[src/rtl/color_classifier.sv]
// color_classifier
//   Scans a 160x120 RGB332 frame buffer after each camera frame-done,
//   counts red-, green- and blue-dominant pixels and reports the frame's
//   dominant colour.
//
// Ports
//   clk, rst          : system clock, asynchronous active-high reset
//   frame_done        : camera frame-complete (foreign clock domain)
//   mem_px_addr       : frame buffer read address
//   mem_px_data       : RGB332 pixel, valid one clk after its address
//   busy              : scan in progress
//   result_valid      : one-clk pulse when result updates
//   result            : 00 none, 01 red, 10 green, 11 blue
//
// Build option
//   COLOR_CLASS_SAT_EN : count a pixel only if max-min of its channels >= 2
//                        (rejects grey/white/black). Undefined: dominance only.
module color_classifier #(
   parameter int AW        = 15,
   parameter int NPIX      = 19200,
   parameter int CW        = 15,
   parameter int MIN_COUNT = 1920
) (
   input  logic          clk,
   input  logic          rst,
   input  logic          frame_done,
   output logic [AW-1:0] mem_px_addr,
   input  logic [7:0]    mem_px_data,
   output logic          busy,
   output logic          result_valid,
   output logic [1:0]    result
);

   typedef enum logic [1:0] {IDLE, SCAN, DRAIN, DECIDE} state_t;

   state_t        state;
   logic          fd_s1, fd_s2, fd_s3;
   logic [1:0]    sync_fill;
   logic          armed;
   logic          fd_rise;
   logic          px_vld;
   logic [CW-1:0] cnt_r, cnt_g, cnt_b;

   // frame_done synchroniser + edge detector. sync_fill masks the cycles
   // where the synchroniser still holds its reset value, so armed only
   // sets once a genuine low level of frame_done has been seen. This keeps
   // a frame_done already high at reset release from starting a scan.
   always_ff @(posedge clk or posedge rst) begin
      if (rst) begin
         fd_s1     <= 1'b0;
         fd_s2     <= 1'b0;
         fd_s3     <= 1'b0;
         sync_fill <= '0;
         armed     <= 1'b0;
         fd_rise   <= 1'b0;
      end else begin
         fd_s1     <= frame_done;
         fd_s2     <= fd_s1;
         fd_s3     <= fd_s2;
         sync_fill <= {sync_fill[0], 1'b1};
         armed     <= armed | (sync_fill[1] & ~fd_s2);
         fd_rise   <= fd_s2 & ~fd_s3 & armed;
      end
   end

   // Pixel classification; B is widened to 3 bits by repeating its MSB.
   logic [2:0] px_r, px_g, px_b3;
   logic       is_r, is_g, is_b, spread_ok;
`ifdef COLOR_CLASS_SAT_EN
   logic [2:0] px_max, px_min;
`endif

   always_comb begin
      px_r  = mem_px_data[7:5];
      px_g  = mem_px_data[4:2];
      px_b3 = {mem_px_data[1:0], mem_px_data[1]};
      is_r  = (px_r > px_g)  && (px_r > px_b3);
      is_g  = (px_g > px_r)  && (px_g > px_b3);
      is_b  = (px_b3 > px_r) && (px_b3 > px_g);
`ifdef COLOR_CLASS_SAT_EN
      px_max = px_r;
      if (px_g  > px_max) px_max = px_g;
      if (px_b3 > px_max) px_max = px_b3;
      px_min = px_r;
      if (px_g  < px_min) px_min = px_g;
      if (px_b3 < px_min) px_min = px_b3;
      spread_ok = (px_max - px_min) >= 3'd2;
`else
      spread_ok = 1'b1;
`endif
   end

   // Winner: largest count, ties resolved red > green > blue.
   logic [CW-1:0] win_cnt;
   logic [1:0]    win_col, decision;

   always_comb begin
      if (cnt_r >= cnt_g && cnt_r >= cnt_b) begin
         win_cnt = cnt_r;
         win_col = 2'b01;
      end else if (cnt_g >= cnt_b) begin
         win_cnt = cnt_g;
         win_col = 2'b10;
      end else begin
         win_cnt = cnt_b;
         win_col = 2'b11;
      end
      decision = (win_cnt < CW'(MIN_COUNT)) ? 2'b00 : win_col;
   end

   always_ff @(posedge clk or posedge rst) begin
      if (rst) begin
         state        <= IDLE;
         mem_px_addr  <= '0;
         busy         <= 1'b0;
         result_valid <= 1'b0;
         result       <= 2'b00;
         px_vld       <= 1'b0;
         cnt_r        <= '0;
         cnt_g        <= '0;
         cnt_b        <= '0;
      end else begin
         result_valid <= 1'b0;
         // Data returns one clk after its address, so the SCAN state
         // delayed by one cycle marks a valid pixel (incl. the DRAIN cycle).
         px_vld <= (state == SCAN);
         if (px_vld && spread_ok) begin
            if (is_r && !(&cnt_r)) cnt_r <= cnt_r + 1'b1;
            if (is_g && !(&cnt_g)) cnt_g <= cnt_g + 1'b1;
            if (is_b && !(&cnt_b)) cnt_b <= cnt_b + 1'b1;
         end
         case (state)
            IDLE: begin
               if (fd_rise) begin
                  cnt_r       <= '0;
                  cnt_g       <= '0;
                  cnt_b       <= '0;
                  mem_px_addr <= '0;
                  busy        <= 1'b1;
                  state       <= SCAN;
               end
            end
            SCAN: begin
               if (mem_px_addr == AW'(NPIX - 1)) state <= DRAIN;
               else mem_px_addr <= mem_px_addr + 1'b1;
            end
            DRAIN: state <= DECIDE;
            DECIDE: begin
               result       <= decision;
               result_valid <= 1'b1;
               busy         <= 1'b0;
               state        <= IDLE;
            end
            default: state <= IDLE;
         endcase
      end
   end

endmodule

[config.mk]
export PLATFORM = asap7
export DESIGN_NAME = color_classifier
export DESIGN_NICKNAME = d
export VERILOG_FILES = /design/src/rtl/color_classifier.sv
export SDC_FILE = /design/constraint.sdc
export NUM_CORES = 1
export LEC_CHECK = 0
export ABC_CLOCK_PERIOD_IN_PS = 555
export BUFFER_PORTS_ARGS = -buffer_cell BUFx2_ASAP7_75t_R
export CAP_MARGIN = 40
export CORE_MARGIN = 1
export CORE_UTILIZATION = 25
export CORNER = TC
export CTS_BUF_LIST = BUFx4_ASAP7_75t_R BUFx8_ASAP7_75t_R
export DETAILED_ROUTE_END_ITERATION = 12
export GPL_TIMING_DRIVEN = 0
export SLEW_MARGIN = 20
export SYNTH_ARGS = -nofsm -noshare
export SYNTH_HDL_FRONTEND = slang
export SYNTH_SLANG_ARGS = --single-unit
[constraint.sdc]
# times in ps, capacitances in fF
create_clock -name clk -period 555 [get_ports clk]
set_input_delay 55.5 -clock clk [delete_from_list [all_inputs] [get_ports clk]]
set_output_delay 55.5 -clock clk [all_outputs]
set_load 3 [all_outputs]
== After elaboration in Yosys (flattened, before gate mapping) ==
Index checks and enable logic that the tools add are counted.

* Equal/unequal tests: 7
* $add $sub $neg: 4
* Reductions and logical operators: 19
* $lt $le $gt $ge: 10
* Bitwise operators: 6
* Multiplexer cells: 26

{| class="wikitable"
|+ Operators by type and width
! kind !! count
|-
| two-way mux 15 bit || 16
|-
| adder 15 x 1 -> 15 bit, second input constant || 4
|-
| >= comparator 15 bit || 3
|-
| AND reduction 15 bit || 3
|-
| one-hot mux 15 bit (2 select lines) || 1
|-
| > comparator 3 bit || 6
|-
| == test 15 bit, second input constant || 1
|-
| less-than comparator 15 x 11 -> 1 bit, second input constant || 1
|-
| two-way mux 2 bit || 4
|-
| one-hot mux 2 bit (4 select lines) || 1
|-
| logical AND 1 bit || 7
|-
| == test 2 bit, second input constant || 2
|-
| inequality test 2 bit, second input constant || 2
|-
| AND reduction 2 bit || 2
|-
| nonzero test 2 bit || 2
|-
| AND 1 bit || 3
|-
| logical NOT 1 bit || 3
|-
| two-way mux 1 bit || 3
|-
| AND reduction 3 bit || 1
|-
| == test 2 x 1 -> 1 bit, second input constant || 1
|-
| logical NOT 2 bit || 1
|-
| inequality test 2 x 1 -> 1 bit, second input constant || 1
|-
| NOT 1 bit || 2
|-
| one-hot mux 1 bit (2 select lines) || 1
|-
| OR 1 bit || 1
|}

* Register bits after elaboration: 74
* Word-level logic and storage cells: 87
* Input port bits: 11
* Output and inout port bits: 19

== Longest topological paths before layout ==
Gate-level depths: netlist of run 1.

* Word-level depth: 7
* Gate-level depth with buffers: 9
* Mapped depth without buffers: 8

== Worst setup path after synthesis of run 1 ==
OpenSTA, ideal clock, no wires.

* Path type: flip-flop to flip-flop
* Start: reg cnt_g[2]
* End: reg cnt_g[14]
* Stages on the path, launching flop included: 10
* Setup slack: 135.4 ps
* Required time: 529.6 ps
* Buffers on the path: 1
* Period minus slack after synthesis: 419.6 ps
* Data arrival time: 394.2 ps
* Library setup time: 25.4 ps
* Path through: DFFASRHQNx1 BUFx4f OR4x1 OR4x1 OR2x2 OR4x2 OR3x1 OR4x1 OR3x1 AOI21x1

* Longest elaborated chain between the ends: 7
* Elaborated cells between the ends (all ways): 8
* Those cells by class: 1 x add/sub; 4 x mux; 3 x reduce/logical

{| class="wikitable"
|+ RTL lines
! item !! line !! RTL
|-
| start: declaration || 42 || <nowiki>logic [CW-1:0] cnt_r, cnt_g, cnt_b;</nowiki>
|-
| start signal: assignment || 129 || <nowiki>if (is_g && !(&cnt_g)) cnt_g <= cnt_g + 1'b1;</nowiki>
|-
| parallel branches: the longest is 3 deep, another holds adder 15 x 1 -> 15 bit || -- ||
|-
| two-way mux 15 bit * || 129 ||
|-
| two-way mux 15 bit * || 127 || <nowiki>if (px_vld && spread_ok) begin</nowiki>
|-
| two-way mux 15 bit || 134 || <nowiki>if (fd_rise) begin</nowiki>
|-
| two-way mux 15 bit * || 132 || <nowiki>case (state)</nowiki>
|}

Every way passes the cells marked *.
A chain may end at the register's enable or synchronous reset.

== Worst setup path after layout of run 1 ==
Ends and elaborated chain as after synthesis.

==> results.tsv, run 1 <==
stage	metric	value	unit
global_route	grt_max_degree	34	
power_and_ir_drop	power	0.433	mW
clock_tree	clk_latency	66	ps
sta	drv_slew	0	
synth	synth.distinct_cells	37	
sta	grt_setup_unrepaired	false	
clock_tree	cts_tree	done	
critical_path	cp_max_fo	7	
critical_path	cp_common_cell	OR4x1	
floorplan	start_util	25.4	%
floorplan	io_pins	30	
critical_path	worst_ep_arrival_time	494	ps
layout	fin_area	81.1	µm²
run	drv_cap	0	
clock_tree	clockBufferDepth	2	
critical_path	crit_chain	BUFx4f, OR4x1, OR4x1, OR2x2, OR4x2, OR3x1, OR4x1, OR3x1, AOI21x1	
sta	timing.fmax	2.24	GHz
detailed_routing	antenna_left	0	
power_and_ir_drop	power_density	5340	mW/mm²
critical_path	critPathSlowestCell	DFFASRHQNx1	
sta	fin_hold_ws	10.6	ps
floorplan	die_y	18.7	µm
detailed_routing	drt_iter0_markers	94	
synth	synth_comb_area_leader	simple AND/OR/NAND/NOR gates	
sta	worst_clock_skew	5.21	ps
synth	syn_area_per_cell	0.138	µm²
placed_design	portBuffers	27	
power_and_ir_drop	p_leak	65.6	nW
clock_tree	cts_root_buf	BUFx4	
detailed_routing	wl_m4	89	µm
power_and_ir_drop	ir_drop	0.00124	V
detailed_routing	drt-vias-per-instance	6.51	
clock_tree	clk_pin_slew	28	ps
synth	synth_compound_area_share	17.7	%
synth	yosys_warnings	1	
synth	ys_ff_latch	74	
layout	antenna_cells	0	
floorplan	die_area	350	µm²
detailed_routing	num_vias	4891	
global_route	grt_remaining_overflow	0	
critical_path	path_class	reg -> reg	
sta	finalSetupViolCount	0	
sta	min_period_over_period	80.5	%
power_and_ir_drop	p_sw_share	40.5	%
run_status	status	finished clean	
floorplan	die_x	18.7	µm
global_route	grt_first_pass_wirelength	2190	µm
synth	syn_inst	507	
power_and_ir_drop	power.internal	0.257	mW
floorplan	rows	61	
detailed_routing	drt_wl_total	1360	µm
detailed_routing	m3RoutedLength	634	µm
critical_path	cpPeakStageDelay	62	ps
sta	setup_tns	0	ps
critical_path	rrSetupSlack	108	ps
global_route	grt_pass1_vias	4329	
clock_tree	cts_sinks	74	
critical_path	critPathCaptureType	flip-flop	
detailed_routing	drtPass1Iterations	4	
clock_tree	cts-htree-levels	3	
critical_path	cp_top_family	simple AND/OR/NAND/NOR gates	
sta	hold_violations	0	
detailed_routing	wl_m2	613	µm
layout	fill_cells	1280	
layout	area_growth	16.1	%
layout	layout-drive-gt1-share	33.1	%
layout	fin_util	29.5	%
synth	synth_fa_ha_area_share	2.44	%
power_and_ir_drop	combPwrFrac	42.2	%
sta	min_period	447	ps
critical_path	cp.required	602	ps
detailed_routing	drc	0	
clock_tree	numCtsBuffers	9	
clock_tree	cts_setup_buffers	0	
detailed_routing	wl_per_cell	1.81	µm
sta	worst_slew_pin_slew	77.1	ps
clock_tree	cts_resized	0	
synth	synth-xor-area-share	9.44	%
critical_path	critical_path_buf_inv_count	1	
placed_design	place_area	79.3	µm²
power_and_ir_drop	p_switching	0.175	mW
floorplan	core_area	275	µm²
hold_path	hold_path_class	in -> async	
global_route	grt_use_total	4.88	%
sta	slew_headroom	75.9	%
layout	num-nets-final	635	
power_and_ir_drop	clkPwrFrac	23.4	%
placed_design	place_congestion	0.526	
placed_design	post-dp-hpwl	1040	µm
synth	synth-seq-area-share	40.2	%
power_and_ir_drop	pwr-share-seq	34.4	%
synth	synth-simple-area-share	22.5	%
critical_path	cp-start-kind	flip-flop	
synth	syn_area	69.8	µm²
[tightest hold or removal path: stages]
cell and delay [ps]:
BUFx2 15, BUFx2 19, INVx3 22
[flip-flops by register name, summed over array words and instances (netlist names), 2 cells and up]
register and count:
sync_fill 2, mem_px_addr 15, cnt_b 15, state 2, cnt_r 15, result 2
cnt_g 15
[metal layers]
metal	part of all wire, %	up-vias	GRT usage, %
M5	1.4	0	1.20
M6	0	0	0
M7	0	-	0
M1	-	1887	-
M4	6.6	22	1.29
M2	45	2773	12.4
M3	47	209	9.11
[worst paths after layout]
check / start / to / cells after the start
worst max-delay path: cnt_g[2] / cnt_g[14] / 9
worst min-delay path: rst / mem_px_addr[2] / 3
worst max register to register: cnt_g[2] / cnt_g[14] / 9
max in group asynchronous: rst / cnt_b[9] / 4
min in group clk: frame_done / fd_s1 / 3
worst min register to register: fd_s1 / fd_s2 / 1
[synthesized netlist by cell type, drive strengths merged]
library cell / instances / area share, %
AND5: 3 / 0.50
NOR2: 8 / 1.0
OAI21: 17 / 2.8
OR3: 22 / 2.8
AOI22: 8 / 1.7
AOI221: 2 / 0.58
AO22: 7 / 1.3
TIEHI: 1 / 0.063
AOI21: 8 / 1.3
DFFASRHQN: 74 / 40
AO221: 4 / 0.84
OA21: 11 / 1.6
OR4: 20 / 2.9
AO222: 2 / 0.50
OAI22: 2 / 0.42
OA222: 1 / 0.25
AND2: 38 / 4.8
AO32: 1 / 0.17
OR2: 10 / 1.3
NOR3: 4 / 0.92
INV: 75 / 4.7
OA22: 2 / 0.42
BUF: 27 / 3.0
AO21: 29 / 3.6
MAJ: 13 / 2.4
NAND2: 20 / 2.5
OR5: 6 / 1.0
AND4: 3 / 0.44
XNOR2: 36 / 8.3
XOR2: 5 / 1.1
AND3: 35 / 4.4
OA211: 13 / 2.2
[timing repair]
item | CTS | global route
hold endpoints to repair | 14 | 1
endpoints found under the setup margin | 0 | 0
hold buffers | 2 | 1
[layout make-up]
cell class / instances / area (µm²) / area share [%]
multi-input cells: 330 / 36.4 / 44.9
flip-flops and latches: 74 / 28.1 / 34.6
well taps: 122 / 3.56 / 4.39
inverters: 75 / 3.31 / 4.08
tie cells: 75 / 3.28 / 4.05
repair buffers: 32 / 2.83 / 3.49
plain buffers: 27 / 2.07 / 2.55
clock buffers: 9 / 0.919 / 1.13
clock inverters: 7 / 0.656 / 0.809
[cells by family after synthesis]
logic type,after synthesis
AO/OA/AOI/OAI,107
AND/OR/NAND/NOR,169
buffers and inverters,102
XOR/XNOR,41
other,1
flip-flops,74
adder cells (fa/ha/maj),13
[metrics by stage]
step	std cells	setup WS, ps
finish	751	108
global route	751	98.5
CTS	750	109
detailed placement	732	109
global placement	730	109
floorplan	581	135
[layout by cell type, fill, tap and decap left out, types with 3 or more instances in the layout]
| cell type | Yosys | layout |
|---|---|---|
| AO22x1 | 7 | 7 |
| INVx1 | 75 | 74 |
| AND3x1 | 34 | 34 |
| INVx5 | 0 | 3 |
| AND4x1 | 3 | 3 |
| XOR2x2 | 5 | 5 |
| NAND2x1 | 20 | 20 |
| OR5x1 | 6 | 6 |
| OA21x2 | 11 | 11 |
| DFFASRHQNx1 | 74 | 74 |
| NOR3x1 | 4 | 4 |
| OA211x2 | 13 | 13 |
| AO21x1 | 29 | 29 |
| OR4x1 | 19 | 19 |
| NOR2x1 | 8 | 8 |
| INVx3 | 0 | 3 |
| XNOR2x2 | 35 | 35 |
| BUFx2 | 24 | 54 |
| AND5x1 | 3 | 3 |
| AND2x2 | 38 | 38 |
| OR2x2 | 10 | 10 |
| AOI21x1 | 8 | 8 |
| BUFx4 | 0 | 9 |
| OAI21x1 | 17 | 17 |
| AO221x1 | 4 | 4 |
| AOI22x1 | 8 | 8 |
| MAJx2 | 13 | 13 |
| OR3x1 | 22 | 22 |
| TIEHIx1 | 1 | 75 |
[power by group through the flow]
stage          combinational [mW]  clock [mW]  sequential [mW]
2_1_floorplan               0.154           0            0.150
3_3_place_gp                0.181           0            0.153
3_5_place_dp                0.183           0            0.152
4_1_cts                     0.184       0.103            0.149
5_1_grt                     0.193       0.109            0.151
6_report                    0.183       0.101            0.149
No activity file was read; power rests on OpenSTA's default activity.
==> run 2, diff against run 1 <==
--- a/config.mk
+++ b/config.mk
@@ -5,7 +5,7 @@
 export SDC_FILE = /design/constraint.sdc
 export NUM_CORES = 1
 export LEC_CHECK = 0
-export ABC_CLOCK_PERIOD_IN_PS = 555
+export ABC_CLOCK_PERIOD_IN_PS = 401
 export BUFFER_PORTS_ARGS = -buffer_cell BUFx2_ASAP7_75t_R
 export CAP_MARGIN = 40
 export CORE_MARGIN = 1
==> constraint.sdc (replaced) <==
# times in ps, capacitances in fF
create_clock -name clk -period 401 [get_ports clk]
set_input_delay 40.1 -clock clk [delete_from_list [all_inputs] [get_ports clk]]
set_output_delay 40.1 -clock clk [all_outputs]
set_load 3 [all_outputs]
==> run 2 against run 1 <==
  * Highest routed layer unchanged
  * Sequential power rose by 38%
  * Register-to-register slack got worse by 100 ps
  * Via count rose by 1.6%
  * Die area did not move
  * Worst hold slack got worse by 8.4 ps
  * Final cell count rose by 2.0%
  * Clock power rose by 43%
  * Critical path depth rose by 1
==> results.tsv, run 2 (synthesis gave the netlist of run 1 again) <==
stage	metric	value	unit
critical_path	cp-start-kind	flip-flop	
critical_path	cp.required	448	ps
clock_tree	cts_root_buf	BUFx4	
critical_path	critPathCaptureType	flip-flop	
detailed_routing	drc	0	
detailed_routing	drt_wl_total	1370	µm
clock_tree	numCtsBuffers	9	
detailed_routing	wl_m4	83	µm
layout	fin_util	30.1	%
critical_path	path_depth	10	
sta	hold_violations	0	
placed_design	post-dp-hpwl	1040	µm
sta	min_period	396	ps
clock_tree	clockBufferDepth	2	
layout	num-nets-final	650	
placed_design	dp.cells	732	
clock_tree	cts-htree-levels	3	
detailed_routing	top_layer	M5	
critical_path	path_class	reg -> reg	
layout	antenna_cells	0	
floorplan	start_util	25.4	%
global_route	grt_pass1_vias	4453	
sta	slew_headroom	76.5	%
sta	setup_tns	0	ps
critical_path	worst_ep_arrival_time	443	ps
layout	layout_commonest_cell	TIEHIx1	
layout	fin_cells	766	
global_route	grt_max_degree	29	
detailed_routing	wl_m2	577	µm
floorplan	die_area	350	µm²
global_route	grt_first_pass_wirelength	2190	µm
clock_tree	clk_latency	64	ps
detailed_routing	drtPass1Iterations	4	
global_route	grt_remaining_overflow	0	
critical_path	critical_path_buf_inv_count	2	
sta	worst_slew_pin_slew	75.2	ps
detailed_routing	m3RoutedLength	683	µm
sta	timing.fmax	2.53	GHz
critical_path	cpPeakStageDelay	58	ps
placed_design	dp_slack	-35.4	ps
detailed_routing	drt_iter0_markers	94	
placed_design	place_congestion	0.525	
power_and_ir_drop	power_density	7390	mW/mm²
critical_path	critPathSlowestCell	DFFASRHQNx1	
sta	drv_slew	0	
global_route	grt_use_total	4.90	%
critical_path	cp_max_fo	5	
placed_design	portBuffers	27	
power_and_ir_drop	ir_drop	0.00221	V
layout	final_cell_mix	TIEHIx1 (75), INVx1 (74), DFFASRHQNx1 (74)	
clock_tree	clk_pin_slew	23	ps
critical_path	crit_chain	BUFx3, OR4x1, OR4x1, OR2x2, OR4x2, OR3x1, OR4x1, BUFx3, XNOR2x1, AND2x2	
sta	finalSetupViolCount	0	
layout	area_growth	18.3	%
hold_path	hold_path_class	in -> async	
clock_tree	cts_sinks	74	
detailed_routing	num_vias	4968	
power_and_ir_drop	p_leak	68.5	nW
floorplan	rows	61	
floorplan	die_x	18.7	µm
sta	grt_setup_unrepaired	true	
sta	layout_setup_ws	4.99	ps
sta	worst_clock_skew	4.07	ps
run	drv_cap	0	
critical_path	reg2regPathDepth	10	
floorplan	io_pins	30	
layout	layout-drive-gt1-share	34.8	%
clock_tree	cts_tree	done	
floorplan	core_area	275	µm²
critical_path	cp_common_cell	OR4x1	
run_status	status	finished clean	
sta	min_period_over_period	98.8	%
detailed_routing	drt-vias-per-instance	6.49	
critical_path	cp_top_family	simple AND/OR/NAND/NOR gates	
detailed_routing	wl_per_cell	1.79	µm
floorplan	die_y	18.7	µm
detailed_routing	antenna_left	0	
## run 2: what timing repair did
action / in CTS / in global routing
resized for setup: 0 / 2
hold buffers: 3 / 0
hold endpoints to repair: 22 / 0
setup endpoints to repair: 5 / 6
pin swaps: 7 / 6
setup buffers: 8 / 9
## run 2: area by class of cell
cell class,instances,area [µm²]
Buffer,25,1.85
Clock buffer,12,1.37
Clock inverter,4,0.306
Fill cell,1319,192
Inverter,75,3.31
Multi-Input combinational cell,330,36.6
Sequential cell,74,28.1
Tap cell,122,3.56
Tie cell,75,3.28
Timing Repair Buffer,49,4.32
## run 2: metrics by stage
stage          power (mW)  cell area (µm²)  hold WS, ps
6_report            0.611             82.6         2.26
5_1_grt             0.637             82.6         1.32
4_1_cts             0.614             81.9         1.71
3_5_place_dp        0.466             79.3         45.7
3_3_place_gp        0.463             78.7         45.6
2_1_floorplan       0.422             73.1         29.7
## run 2: worst paths after layout
check,from,to,slack (ps)
setup / recovery,cnt_g[0],cnt_g[12],5
hold reg to reg,sync_fill[0],sync_fill[1],46
max in group asynchronous,rst,mem_px_addr[10],298
min in group clk,frame_done,fd_s1,8
setup reg to reg,cnt_g[0],cnt_g[12],5
hold / removal,rst,cnt_g[0],2
## run 2: worst reg2reg max path, stage delays in order (launching register included)
cell and delay, ps:
DFFASRHQNx1 58, BUFx3 25, OR4x1 41, OR4x1 41, OR2x2 26, OR4x2 47
OR3x1 33, OR4x1 49, BUFx3 27, XNOR2x1 11, AND2x2 22
## run 2: metal layers
metal | vias up | GRT usage (%)
M7 | - | 0
M6 | 0 | 0
M5 | 0 | 1.59
M2 | 2848 | 11.5
M1 | 1917 | -
M4 | 21 | 1.15
M3 | 182 | 9.77
## run 2: power by group
part	switching, mW	internal, mW	leakage [nW]
sequential	0.0237	0.182	11.1
combinational	0.131	0.130	55.5
clock	0.0786	0.0652	2.00
==> run 3, diff against run 2 <==
--- a/config.mk
+++ b/config.mk
@@ -9,11 +9,12 @@
 export BUFFER_PORTS_ARGS = -buffer_cell BUFx2_ASAP7_75t_R
 export CAP_MARGIN = 40
 export CORE_MARGIN = 1
-export CORE_UTILIZATION = 25
+export CORE_UTILIZATION = 45
 export CORNER = TC
 export CTS_BUF_LIST = BUFx4_ASAP7_75t_R BUFx8_ASAP7_75t_R
 export DETAILED_ROUTE_END_ITERATION = 12
 export GPL_TIMING_DRIVEN = 0
+export PLACE_DENSITY = 0.66
 export SLEW_MARGIN = 20
 export SYNTH_ARGS = -nofsm -noshare
 export SYNTH_HDL_FRONTEND = slang
==> run 3 against run 2 <==
  * Flip-flop and latch count unchanged
  * Register-to-register slack got worse by 3 ps
  * Wire length shrank 1.5%
  * Sequential share of layout area up 0.45 points
  * Critical path depth decreased by 1
  * Maximum frequency is 0.65% lower
  * Clock-buffer cell count decreased by 2
  * Core utilization up 24 points
  * Worst hold slack improved by 4.1 ps
  * Setup slack got worse by 2.6 ps
  * First-iteration DRC count increased by 72%
  * Total power shrank 1.1%
  * Critical path type unchanged
  * Highest routed layer unchanged
==> results.tsv, run 3 (synthesis gave the netlist of run 1 again) <==
stage	metric	value	unit
detailed_routing	drt-vias-per-instance	6.87	
layout	layout_commonest_cell	TIEHIx1	
global_route	grt_first_pass_wirelength	2160	µm
critical_path	cp_common_cell	OR4x1	
layout	fill_cells	819	
detailed_routing	drtPass1Iterations	4	
critical_path	cp-start-kind	flip-flop	
critical_path	cp_top_family	simple AND/OR/NAND/NOR gates	
sta	grt_setup_unrepaired	true	
detailed_routing	drc	0	
critical_path	r2r-start	cnt_g[0]	
placed_design	post-dp-hpwl	1000	µm
clock_tree	cts_resized	0	
critical_path	critical_path_buf_inv_count	1	
placed_design	place_congestion	0.574	
clock_tree	clockBufferDepth	2	
power_and_ir_drop	combPwrFrac	42.6	%
clock_tree	cts_tree	done	
floorplan	core_area	151	µm²
sta	min_period	399	ps
power_and_ir_drop	p_leak	68.8	nW
global_route	grt_max_degree	36	
hold_path	hold_path_class	in -> reg	
floorplan	die_area	209	µm²
critical_path	cp.required	446	ps
hold_path	hold_path.startpoint	frame_done	
critical_path	critPathSlowestCell	DFFASRHQNx1	
sta	hold_violations	0	
clock_tree	cts_sinks	74	
detailed_routing	num_vias	5048	
sta	finalSetupViolCount	0	
floorplan	die_y	14.5	µm
sta	slew_headroom	79.3	%
layout	area_growth	16.7	%
clock_tree	cts_root_buf	BUFx4	
detailed_routing	antenna_left	0	
sta	timing.fmax	2.51	GHz
floorplan	io_pins	30	
layout	num-nets-final	651	
clock_tree	clk_pin_slew	26	ps
sta	fin_hold_ws	6.34	ps
detailed_routing	drt_wl_total	1350	µm
critical_path	rrSetupSlack	2	ps
run	drv_cap	0	
global_route	grt_remaining_overflow	0	
sta	drv_slew	0	
clock_tree	cts-htree-levels	3	
placed_design	portBuffers	27	
critical_path	cpPeakStageDelay	59	ps
detailed_routing	m3RoutedLength	671	µm
floorplan	die_x	14.5	µm
power_and_ir_drop	clkPwrFrac	23.1	%
critical_path	worst_ep_arrival_time	444	ps
layout	layout-drive-gt1-share	34.7	%
global_route	grt_pass1_vias	4527	
detailed_routing	drt_iter0_markers	162	
critical_path	critPathLaunch	cnt_g[0]	
global_route	grt_use_total	7.98	%
run_status	status	finished clean	
layout	antenna_cells	0	
floorplan	rows	45	
layout	fin_util	54.0	%
detailed_routing	wl_per_cell	1.84	µm
floorplan	start_util	46.3	%
detailed_routing	top_layer	M5	
power_and_ir_drop	ir_drop	0.00213	V
power_and_ir_drop	pwr-share-seq	34.3	%
layout	final_cell_mix	TIEHIx1 (75), INVx1 (74), DFFASRHQNx1 (74)	
power_and_ir_drop	power.internal	0.365	mW
critical_path	path_class	reg -> reg	
clock_tree	numCtsBuffers	9	
critical_path	critPathCaptureType	flip-flop	
sta	min_period_over_period	99.4	%
detailed_routing	wl_m2	546	µm
sta	worst_slew_pin_slew	66.2	ps
power_and_ir_drop	power_density	7410	mW/mm²
detailed_routing	wl_m4	112	µm
power_and_ir_drop	p_sw_share	39.5	%
critical_path	cp_max_fo	4	
critical_path	crit_chain	BUFx3, OR4x1, OR4x1, OR2x2, OR4x2, OR3x1, OR4x1, OR3x1, AOI21x1	
clock_tree	clk_latency	64	ps
sta	worst_clock_skew	4.56	ps
power_and_ir_drop	p_switching	0.239	mW
-- run 3: cell count changes in the layout (fill, tap and decap cells not counted), sizes merged --
cell / delta
BUF: -1
INV: +2
-- run 3: area by class of cell --
type	count	area [µm²]	area share, %
tie cells	75	3.28	4.02
inverters	75	3.31	4.06
well taps	90	2.62	3.22
clock inverters	6	0.496	0.608
clock buffers	10	1.09	1.34
repair buffers	49	4.30	5.28
plain buffers	26	1.98	2.43
multi-input cells	330	36.4	44.6
flip-flops and latches	74	28.1	34.4
-- run 3: tightest hold or removal path: stages --
cell	delay [ps]
BUFx2	15
BUFx2	17
BUFx2	17
-- run 3: timing repair --
action	in CTS	in global routing
pin swaps	6	7
setup endpoints to repair	3	7
hold endpoints to repair	8	0
hold buffers	4	0
setup buffers	6	10
-- run 3: through the flow --
stage	total power, mW	setup TNS (ps)	worst slack [ps]	area, µm²	cells
after floorplan	0.422	-10.9	-10.8	73.1	581
after global placement	0.461	-74.7	-37.5	77.7	698
after detailed placement	0.465	-74.8	-37.6	78.4	700
after CTS	0.606	-9.51	-8.58	80.8	726
after global routing	0.628	-3.47	-3.47	81.5	735
final	0.604	0	2.38	81.5	735
-- run 3: power by group through the flow --
stage / Sequential [mW] / Combinational [mW] / Clock, mW
2_1_floorplan: 0.208 / 0.214 / 0
3_3_place_gp: 0.212 / 0.250 / 0
3_5_place_dp: 0.211 / 0.254 / 0
4_1_cts: 0.207 / 0.258 / 0.141
5_1_grt: 0.209 / 0.270 / 0.148
6_report: 0.207 / 0.257 / 0.140
-- run 3: layer usage --
layer	up-vias	GRT usage (%)
M7	-	0
M6	0	0
M5	0	2.10
M4	16	2.21
M3	254	16.0
M2	2858	18.7
M1	1920	-
-- run 3: path summary, 6_finish.rpt --
kind / depth (start not counted) / end
setup / recovery: 9 / cnt_g[14]
max in group asynchronous: 5 / cnt_g[11]
setup reg to reg: 9 / cnt_g[14]
hold reg to reg: 1 / sync_fill[1]
hold / removal: 3 / fd_s1
min in group asynchronous: 4 / fd_s2
